`src/rtl/detect_word_packer.sv`:
```
// Packs qualified detector bits LSB-first into WIDTH-bit words, buffers them in a
// 2-entry FIFO behind a valid/ready port, and keeps saturating hit/drop counters.
module detect_word_packer #(
   parameter int WIDTH   = 8,
   parameter int COUNT_W = 16,
   parameter int DROP_W  = 8
) (
   input  logic               clk,
   input  logic               reset,
   input  logic               z_in,
   input  logic               z_valid,
   output logic [WIDTH-1:0]   word_data,
   output logic               word_valid,
   input  logic               word_ready,
   output logic [1:0]         fill_level,
   output logic [COUNT_W-1:0] hit_count,
   output logic [DROP_W-1:0]  drop_count,
   output logic               overflow
);

   localparam int CNT_W = (WIDTH > 1) ? $clog2(WIDTH) : 1;
   localparam logic [CNT_W-1:0] LAST_BIT = CNT_W'(WIDTH - 1);

   typedef enum logic [1:0] {
      FIFO_EMPTY = 2'd0,
      FIFO_ONE   = 2'd1,
      FIFO_FULL  = 2'd2
   } fifo_state_t;

   fifo_state_t        state_q, state_d;
   logic [CNT_W-1:0]   bit_cnt_q, bit_cnt_d;
   logic [WIDTH-1:0]   shift_q, shift_d;
   logic [WIDTH-1:0]   slot0_q, slot0_d;
   logic [WIDTH-1:0]   slot1_q, slot1_d;
   logic [COUNT_W-1:0] hit_q, hit_d;
   logic [DROP_W-1:0]  drop_q, drop_d;
   logic               ovf_q, ovf_d;
   logic               push;
   logic               pop;
   logic               drop;

   always_ff @(posedge clk) begin
      if (reset) begin
         state_q   <= FIFO_EMPTY;
         bit_cnt_q <= '0;
         shift_q   <= '0;
         slot0_q   <= '0;
         slot1_q   <= '0;
         hit_q     <= '0;
         drop_q    <= '0;
         ovf_q     <= 1'b0;
      end else begin
         state_q   <= state_d;
         bit_cnt_q <= bit_cnt_d;
         shift_q   <= shift_d;
         slot0_q   <= slot0_d;
         slot1_q   <= slot1_d;
         hit_q     <= hit_d;
         drop_q    <= drop_d;
         ovf_q     <= ovf_d;
      end
   end

   // Deserialiser: the completing bit is merged combinationally so the word is
   // pushed on the same edge that accepts its last bit.
   always_comb begin
      bit_cnt_d = bit_cnt_q;
      shift_d   = shift_q;
      hit_d     = hit_q;
      push      = 1'b0;
      if (z_valid) begin
         shift_d[bit_cnt_q] = z_in;
         if (z_in && (hit_q != '1)) begin
            hit_d = hit_q + COUNT_W'(1);
         end
         if (bit_cnt_q == LAST_BIT) begin
            bit_cnt_d = '0;
            push      = 1'b1;
         end else begin
            bit_cnt_d = bit_cnt_q + CNT_W'(1);
         end
      end
   end

   always_comb begin
      state_d = state_q;
      slot0_d = slot0_q;
      slot1_d = slot1_q;
      drop    = 1'b0;
      pop     = (state_q != FIFO_EMPTY) && word_ready;
      case (state_q)
         FIFO_EMPTY: begin
            if (push) begin
               slot0_d = shift_d;
               state_d = FIFO_ONE;
            end
         end
         FIFO_ONE: begin
            if (push && pop) begin
               slot0_d = shift_d;
            end else if (push) begin
               slot1_d = shift_d;
               state_d = FIFO_FULL;
            end else if (pop) begin
               state_d = FIFO_EMPTY;
            end
         end
         FIFO_FULL: begin
            if (pop) begin
               slot0_d = slot1_q;
               if (push) begin
                  slot1_d = shift_d;
               end else begin
                  state_d = FIFO_ONE;
               end
            end else if (push) begin
               drop = 1'b1;
            end
         end
         default: state_d = FIFO_EMPTY;
      endcase
   end

   always_comb begin
      drop_d = drop_q;
      ovf_d  = ovf_q;
      if (drop) begin
         ovf_d = 1'b1;
         if (drop_q != '1) begin
            drop_d = drop_q + DROP_W'(1);
         end
      end
   end

   assign word_data  = slot0_q;
   assign word_valid = (state_q != FIFO_EMPTY);
   assign fill_level = state_q;
   assign hit_count  = hit_q;
   assign drop_count = drop_q;
   assign overflow   = ovf_q;

endmodule
```
`config.mk`:
```
export PLATFORM = asap7
export DESIGN_NAME = detect_word_packer
export DESIGN_NICKNAME = d
export VERILOG_FILES = /design/src/rtl/detect_word_packer.sv
export SDC_FILE = /design/constraint.sdc
export NUM_CORES = 1
export LEC_CHECK = 0
export BUFFER_PORTS_ARGS = -buffer_cell BUFx2_ASAP7_75t_R
export CAP_MARGIN = 20
export CORE_ASPECT_RATIO = 2
export CORE_MARGIN = 0.5
export CORE_UTILIZATION = 52
export CORNER = TC
export CTS_CLUSTER_DIAMETER = 5
export DETAILED_ROUTE_END_ITERATION = 7
export HOLD_SLACK_MARGIN = 12.0
export PLACE_DENSITY = 0.77
export RECOVER_POWER = 50
export REMOVE_ABC_BUFFERS = 1
export SYNTH_ARGS = -nofsm -noshare
export SYNTH_HDL_FRONTEND = slang
export SYNTH_SLANG_ARGS = --single-unit
```
`constraint.sdc`:
```
# times in ps, capacitances in fF
create_clock -name clk -period 280 [get_ports clk]
set_input_delay 42 -clock clk [delete_from_list [all_inputs] [get_ports clk]]
set_output_delay 42 -clock clk [all_outputs]
set_load 5 [all_outputs]
```
==> reports/metrics.cfg, run 1 <==
[status]
status=complete, no violations

[power_and_ir_drop]
powerDensity_mw_per_mm2=8770
design_power_total_mw=0.419
p_clk_frac=0.390
p_comb_frac=0.063
power_frac_seq=0.547
switching_share=0.218
intPower_mw=0.328
p_leak_nw=47.6
p_switching_mw=0.0915
ir_drop_v=0.00386

[clock_tree]
cts-root-buf=BUFx4
postCtsSetupBuffers=0
cts_resized=0
h-tree-depth=2
cts.sinks=54
clk_pin_slew_worst_paths_ps=31
numCtsBuffers=5
cts_buffer_depth=2
cts_tree=built
clk_latency_ps=59
hold_buffers=0

[placed_design]
dp_hpwl_um=567
placed_area_sq_um=46.8
port_buffers=40
gp_congestion=0.533

[critical_path]
worstPathArrival_ps=315
end_kind=register
path_cells=OR5x1 -> OR4x1 -> OR3x1 -> XNOR2x2 -> AND2x2
crit_buf_inv=0
startpoint_type=register
required_ps=329
critPathSlowestCell=DFFHQNx1
crit_type=register to register
critPathMaxStageDelay_ps=57
cp_max_fo=5
cp_top_family=simple AND/OR/NAND/NOR gates

[layout]
fill_cells=436
utilization=0.645
final_area_sq_um=47.8
fin_nets=394
mostFrequentLayoutCells=54 x DFFHQNx1, 54 x BUFx2, 47 x INVx1
ff_latch_area_sq_um=15.7
layout-drive-gt1-share=0.341
antenna_cells=0
multiInputGateArea_sq_um=20.4
syn_to_final_growth_pct=20.4

[synthesis]
async_reset_ff_frac=0
avgSynthCellArea_sq_um=0.122
synth_cell_types=26
syn-cell-area_sq_um=39.7
ys.flop_type=DFFHQNx1
synth_warnings=1
ys_ff_latch=54
seq_area_frac_synth=0.396
synthCells=325

[timing]
fin_crit_ps=266
clock.fmax_mhz=3760
setup_viol=0
report.final.slew_viol_count=0
setup_tns_ps=0
rsz0062_at_grt=false
finalHoldViolations=0
min_period_over_period=0.951
slew_headroom=0.781
skew_ps=3.66
worstMarginPinSlew_ps=70.1

[grt]
gr-usage-all-layers=0.0995
grt_pass1_vias=2916
grt_max_degree=30
grt_pass1_wl_um=1230
overflow=0

[routing]
drtIter0Drc=53
drc=0
avgViaCountPerCell=6.19
routed_wl_um=720
antenna_left=0
wire_per_inst_um=1.50
vias=2973
first_pass_iters=2

[die]
num_rows=45
core_region_area_sq_um=74.1
chipWidth_um=7.18
io_pins=41
fp.dieArea_sq_um=95.9
start_util=0.536
dieHeight_um=13.4

[run]
maxCapViolations=0

[worst_hold_path]
worstHoldPathType=input port to register

cells in the mapped netlist (all sizes together), types with 11 or more instances:
cell	number	area (sq um)
AND2	13	1.14
AND3	23	2.01
AO21	20	1.75
BUF	17	1.47
DFFHQN	54	15.7
INV	48	2.11
NAND2	29	2.54
NOR2	18	1.57
OA21	11	1.12
OA211	13	1.52
OR3	15	1.31
OR4	18	1.84
worst min-delay path: stages:
cell and delay, ps:
BUFx2 22, NOR2x1 11, AO32x1 19
area by class of cell:
class,instances,share of cell area
multi-input cells,206,0.426
clock buffers,8,0.0265
flip-flops and latches,54,0.329
well taps,90,0.0549
repair buffers,74,0.119
inverters,48,0.0442
power groups by stage:
stage / Sequential (mW) / Clock [mW] / Combinational, mW
floorplan: 0.242 / 0 / 0.0140
global placement: 0.240 / 0 / 0.0264
detailed placement: 0.240 / 0 / 0.0266
CTS: 0.230 / 0.164 / 0.0266
global route: 0.230 / 0.170 / 0.0277
finish: 0.230 / 0.164 / 0.0262
through the flow:
stage / setup slack, ps / hold slack, ps / std cells
after floorplan: -18.4 / 36.7 / 308
after global placement: 19.3 / 56.2 / 472
after detailed placement: 14.5 / 56.6 / 472
after CTS: 12.7 / 17.8 / 480
after global routing: 3.73 / 18.1 / 480
final: 13.8 / 18.0 / 480
registers in the layout, indices dropped and copies added (netlist names):
signal / count
shift_q: 8
hit_count: 16
drop_count: 8
fill_level: 2
bit_cnt_q: 3
overflow: 1
slot1_q: 8
word_data: 8
cell families after synthesis:
kind of cell | share of synthesized area
simple gates | 0.334
flops | 0.396
buf+inv | 0.0903
compound gates | 0.159
xor+xnor | 0.0202
path summary, 6_finish.rpt:
path / startpoint / end / slack, ps / cells after the start
min: reset / word_data[7]$_SDFFE_PP0P_ / 18 / 3
min reg2reg: overflow$_SDFFE_PP0P_ / overflow$_SDFFE_PP0P_ / 56 / 1
max reg2reg: hit_count[4]$_SDFFE_PP0P_ / hit_count[10]$_SDFFE_PP0P_ / 14 / 5
max: hit_count[4]$_SDFFE_PP0P_ / hit_count[10]$_SDFFE_PP0P_ / 14 / 5
routing by layer:
metal,wire [um],GRT usage,up-vias
M1,-,-,1232
M2,238,0.188,1586
M3,417,0.235,129
M4,40,0.0202,26
M5,23,0.0317,0
M6,0,0,0
M7,0,0,-
Note: power is estimated with default switching activity, not from simulation.
==> inputs of run 2 (changes only) <==
- CELL_PAD_IN_SITES_DETAIL_PLACEMENT: not set -> 1
- CELL_PAD_IN_SITES_GLOBAL_PLACEMENT: not set -> 2
- CORE_UTILIZATION: 52 -> 33
- PLACE_DENSITY: 0.77 -> 0.76
==> reports/metrics.cfg, run 2 (synthesis gave the netlist of run 1 again) <==
[status]
status=complete, no violations

[routing]
drc=0  ; unchanged
vias=2908  ; -2.2%
routed_wl_um=821  ; +14%
m4_length_um=34  ; -15%
antenna_left=0  ; unchanged
m2_length_um=340  ; +43%
wire_per_inst_um=1.62  ; +8.0%
dr_wl_m3_um=424  ; +1.7%
maxUsedRoutingLayer=M5
avgViaCountPerCell=5.74  ; -7.4%
drtIter0Drc=32  ; -40%
first_pass_iters=2  ; unchanged

[critical_path]
required_ps=337  ; +8 ps
path_cells=OR4x1 -> NOR3x1 -> BUFx3 -> AO21x1 -> XNOR2x2 -> AND2x2
end_kind=register
startpoint_type=register
critPathMaxStageDelay_ps=64  ; +7 ps
critPathSlowestCell=DFFHQNx1
crit_type=register to register
worstPathArrival_ps=327  ; +11 ps
cp_max_fo=6  ; +1

[timing]
clock.fmax_mhz=3710  ; -1.3%
fin_crit_ps=270  ; +3.61 ps
layout_setup_ws_ps=10.2  ; -3.61 ps
skew_ps=3.96  ; +0.300 ps
worstMarginPinSlew_ps=98.7  ; +28.5 ps
min_period_over_period=0.963  ; +0.0129
setup_viol=0  ; unchanged
slew_headroom=0.692  ; -0.0891
rsz0062_at_grt=false
hold_ws_ps=29.1  ; +11.1 ps
finalHoldViolations=0  ; unchanged
report.final.slew_viol_count=0  ; unchanged

[die]
start_util=0.337  ; -0.199
io_pins=41  ; unchanged
core_region_area_sq_um=118  ; +59%
chipWidth_um=8.76  ; +22%
dieHeight_um=16.5  ; +24%
fp.dieArea_sq_um=145  ; +51%
num_rows=57  ; +27%

[power_and_ir_drop]
design_power_total_mw=0.381  ; -9.2%
powerDensity_mw_per_mm2=7850  ; -10%
ir_drop_v=0.00319  ; -17%
p_leak_nw=47.6  ; about the same

[clock_tree]
cts_tree=built
h-tree-depth=2  ; unchanged
cts_buffer_depth=2  ; unchanged
postCtsSetupBuffers=0  ; unchanged
hold_buffers=0  ; unchanged
clk_latency_ps=59  ; about the same
clk_pin_slew_worst_paths_ps=30  ; about the same
cts_resized=0  ; unchanged
cts.sinks=54  ; unchanged
cts-root-buf=BUFx4
numCtsBuffers=5  ; unchanged

[layout]
layout-drive-gt1-share=0.346  ; +0.00503
mostFrequentLayoutCells=54 x DFFHQNx1, 54 x BUFx2, 47 x INVx1
antenna_cells=0  ; unchanged
syn_to_final_growth_pct=22.1
fin_nets=397  ; +0.76%
largest_reg_flops=16  ; unchanged

[grt]
grt_pass1_vias=2919  ; +0.10%
gr-usage-all-layers=0.0712  ; -0.0282
grt_pass1_wl_um=1330  ; +8.6%
grt_max_degree=18  ; -40%
overflow=0  ; unchanged

[placed_design]
port_buffers=40  ; unchanged
dp_hpwl_um=634  ; +12%
place_ws_ps=11.7  ; -2.86 ps
gp_congestion=0.526  ; -1.4%

[run]
maxCapViolations=0  ; unchanged

[worst_hold_path]
worstHoldPathType=input port to register

-- run 2: changes by cell type in the layout (fill, tap and decap cells not counted), sizes merged --
cell / previous run / this run
BUF: 82 / 85
-- run 2: per-stage QoR --
stage / cell area, sq um / setup TNS, ps / std cells / utilization
5_1_grt: 48.5 / 0 / 507 / 0.411
2_1_floorplan: 38.3 / -239 / 308 / -
4_1_cts: 48.7 / 0 / 507 / 0.413
3_5_place_dp: 47.9 / 0 / 499 / 0.405
6_report: 48.5 / 0 / 507 / 0.411
3_3_place_gp: 47.9 / 0 / 499 / 0.405
-- run 2: worst max-delay path, delay by kind of cell (launching register included) --
| family | cells | cell delay (ps) |
|---|---|---|
| xor gates and xnor gates | 1 | 37 |
| DFF | 1 | 64 |
| and+or+nand+nor | 3 | 110 |
| buffers and inverters | 1 | 31 |
| AOI/OAI and AO/OA | 1 | 24 |
-- run 2: power breakdown --
| group | total (mW) | internal (mW) | switching (mW) |
|---|---|---|---|
| Clock | 0.124 | 0.0521 | 0.0716 |
| Sequential | 0.230 | 0.229 | 0.000894 |
| Combinational | 0.0275 | 0.0104 | 0.0170 |
| Total | 0.381 | 0.291 | 0.0895 |
-- run 2: final cells by class --
type / count / area [sq um]
fill: 794 / 69.5
multi-input combinational: 206 / 20.4
sequential: 54 / 15.7
timing repair buffer: 77 / 6.07
tap: 114 / 3.32
inverter: 48 / 2.11
clock buffer: 8 / 0.860
-- run 2: final timing paths --
path                             start                         end  slack, ps  depth (start not counted)
min                              reset  hit_count[15]$_SDFFE_PP0P_         29                          3
max reg2reg  hit_count[7]$_SDFFE_PP0P_   hit_count[4]$_SDFFE_PP0P_         10                          6
min reg2reg      overflow$_SDFFE_PP0P_       overflow$_SDFFE_PP0P_         54                          1
max          hit_count[7]$_SDFFE_PP0P_   hit_count[4]$_SDFFE_PP0P_         10                          6
-- run 2: layer usage --
metal | GRT usage | vias up
M5 | 0.0198 | 0
M7 | 0 | -
M1 | - | 1238
M4 | 0.0148 | 27
M3 | 0.153 | 90
M6 | 0 | 0
M2 | 0.157 | 1553
==> inputs of run 3 (changes only) <==
- CORE_UTILIZATION: 33 -> 37
- PLACE_DENSITY: 0.76 -> 0.81
- SETUP_SLACK_MARGIN: not set -> 40.0
- clock period: 280 -> 262 ps (I/O delays scaled with it)
==> reports/metrics.cfg, run 3 (synthesis gave the netlist of run 1 again) <==
[status]
status=complete, but fails checks
violations=setup timing

[placed_design]
port_buffers=40  ; unchanged
gp_congestion=0.510  ; -3.0%
place_ws_ps=-5.87  ; -17.5 ps
dp_hpwl_um=639  ; +0.80%
dp_cells=499  ; unchanged

[die]
num_rows=54  ; -5.3%
dieHeight_um=15.7  ; -5.2%
fp.dieArea_sq_um=130  ; -9.9%
io_pins=41  ; unchanged
core_region_area_sq_um=106  ; -11%
chipWidth_um=8.33  ; -4.9%
start_util=0.377  ; +0.0399

[routing]
drc=0  ; unchanged
dr_wl_m3_um=536  ; +26%
m4_length_um=50  ; +47%
avgViaCountPerCell=5.92  ; +3.3%
wire_per_inst_um=1.70  ; +5.3%
m2_length_um=356  ; +4.7%
antenna_left=0  ; unchanged
first_pass_iters=2  ; unchanged
vias=3353  ; +15%
routed_wl_um=965  ; +18%
drtIter0Drc=51  ; +59%

[critical_path]
critPathSlowestCell=DFFHQNx1
cp_max_fo=4  ; -2
worstPathArrival_ps=312  ; -15 ps
reg2reg_from=hit_count[3]$_SDFFE_PP0P_
startpoint_type=register
worstRegToRegCells=5  ; -1
end_kind=register
crit_buf_inv=0  ; -1
path_cells=OR5x1 -> OR4x1 -> OR3x1 -> XNOR2x2 -> AND2x2
crit_type=register to register
reg2reg_to=hit_count[10]$_SDFFE_PP0P_
cp_top_family=simple AND/OR/NAND/NOR gates
critPathMaxStageDelay_ps=58  ; -6 ps
required_ps=312  ; -25 ps
reg2reg_slack_ps=-0.5  ; -11 ps
startpoint=hit_count[3]$_SDFFE_PP0P_

[clock_tree]
cts.sinks=54  ; unchanged
cts_buffer_depth=2  ; unchanged
cts-root-buf=BUFx4
numCtsBuffers=5  ; unchanged
h-tree-depth=2  ; unchanged
clk_pin_slew_worst_paths_ps=31  ; about the same
clk_latency_ps=60  ; about the same
cts_tree=built

[timing]
layout_setup_ws_ps=-0.472  ; -10.7 ps
finalHoldViolations=0  ; unchanged
setup_tns_ps=-0.472  ; -0.472 ps
report.final.slew_viol_count=0  ; unchanged
rsz0062_at_grt=true
slew_headroom=0.795  ; +0.103
worstMarginPinSlew_ps=65.7  ; -33.0 ps
setup_viol=1  ; +1
clock.fmax_mhz=3810  ; +2.8%
hold_ws_ps=26.5  ; -2.66 ps
fin_crit_ps=262  ; -7.30 ps
skew_ps=4.77  ; +0.812 ps
min_period_over_period=1.00  ; +0.0383

[layout]
fill_cells=788  ; -0.76%
mostFrequentLayoutCells=82 x BUFx3, 54 x DFFHQNx1, 37 x BUFx2
final_cells=566  ; +12%
fin_nets=462  ; +16%
layout-drive-gt1-share=0.498  ; +0.152
antenna_cells=0  ; unchanged
syn_to_final_growth_pct=43.5
layout_commonest_cell=BUFx3
largest_reg_flops=16  ; unchanged
utilization=0.540  ; +0.129

[grt]
grt_util_m4=0.0188  ; +0.00402
grt-busiest-layer=M3
m2_usage=0.185  ; +0.0276
gr-usage-all-layers=0.0904  ; +0.0192
grt_pass1_wl_um=1510  ; +14%
use_m3=0.206  ; +0.0533
overflow=0  ; unchanged
grt_pass1_vias=3370  ; +15%
grt_max_degree=42  ; +24

[power_and_ir_drop]
powerDensity_mw_per_mm2=7700  ; -2.0%
ir_drop_v=0.00315  ; -1.1%
p_leak_nw=68.5  ; +44%

[worst_hold_path]
worstHoldEndpoint=hit_count[8]$_SDFFE_PP0P_
min-delay-start=reset
holdPathStages=3  ; unchanged
worstHoldPathType=input port to register

[run]
maxCapViolations=0  ; unchanged

[run 3: worst min-delay path, delay by kind of cell]
kind            cells  cell delay [ps]
buf+inv             2               47
compound gates      1               16
[run 3: timing repair]
action | in CTS | in global routing
pin swaps | 43 | 35
resized for setup | 26 | 67
gates cloned | 3 | 0
setup buffers | 29 | 26
hold endpoints to repair | 0 | 1
hold buffers | 0 | 1
setup endpoints to repair | 55 | 72
[run 3: worst max path at each step]
stage,end,slack (ps),cells past startpoint
CTS,hit_count[10]$_SDFFE_PP0P_,3,5
detailed placement,hit_count[10]$_SDFFE_PP0P_,-6,5
finish,hit_count[10]$_SDFFE_PP0P_,-0.5,5
global placement,hit_count[10]$_SDFFE_PP0P_,-0.7,5
floorplan,drop_count[6]$_SDFFE_PP0P_,-36,5
global route,hit_count[10]$_SDFFE_PP0P_,-4,5
[run 3: area by class of cell]
cell class / count / area [sq um] / share of cell area
clock buffers: 7 / 1.02 / 0.0179
repair buffers: 141 / 13.1 / 0.230
multi-input cells: 207 / 21.5 / 0.377
well taps: 108 / 3.15 / 0.0552
inverters: 48 / 2.43 / 0.0427
flip-flops and latches: 54 / 15.7 / 0.276
clock inverters: 1 / 0.0729 / 0.00128
[run 3: power by group]
group	leakage (nW)	total, mW	internal [mW]	switching [mW]
clock	1.46	0.159	0.0781	0.0805
combinational	55.2	0.0346	0.0145	0.0200
sequential	11.8	0.246	0.244	0.00123
total	68.5	0.439	0.337	0.102
[run 3: through the flow]
stage	cell area, sq um	total power [mW]
detailed placement	48.3	0.287
floorplan	38.3	0.273
global route	57.0	0.450
finish	57.0	0.439
global placement	48.3	0.286
CTS	53.1	0.439
[run 3: routing by layer]
layer  up-vias  share of wire
M3         124           0.56
M6           0              0
M7           -              0
M4          28          0.052
M1        1370              -
M2        1831           0.37
M5           0          0.022
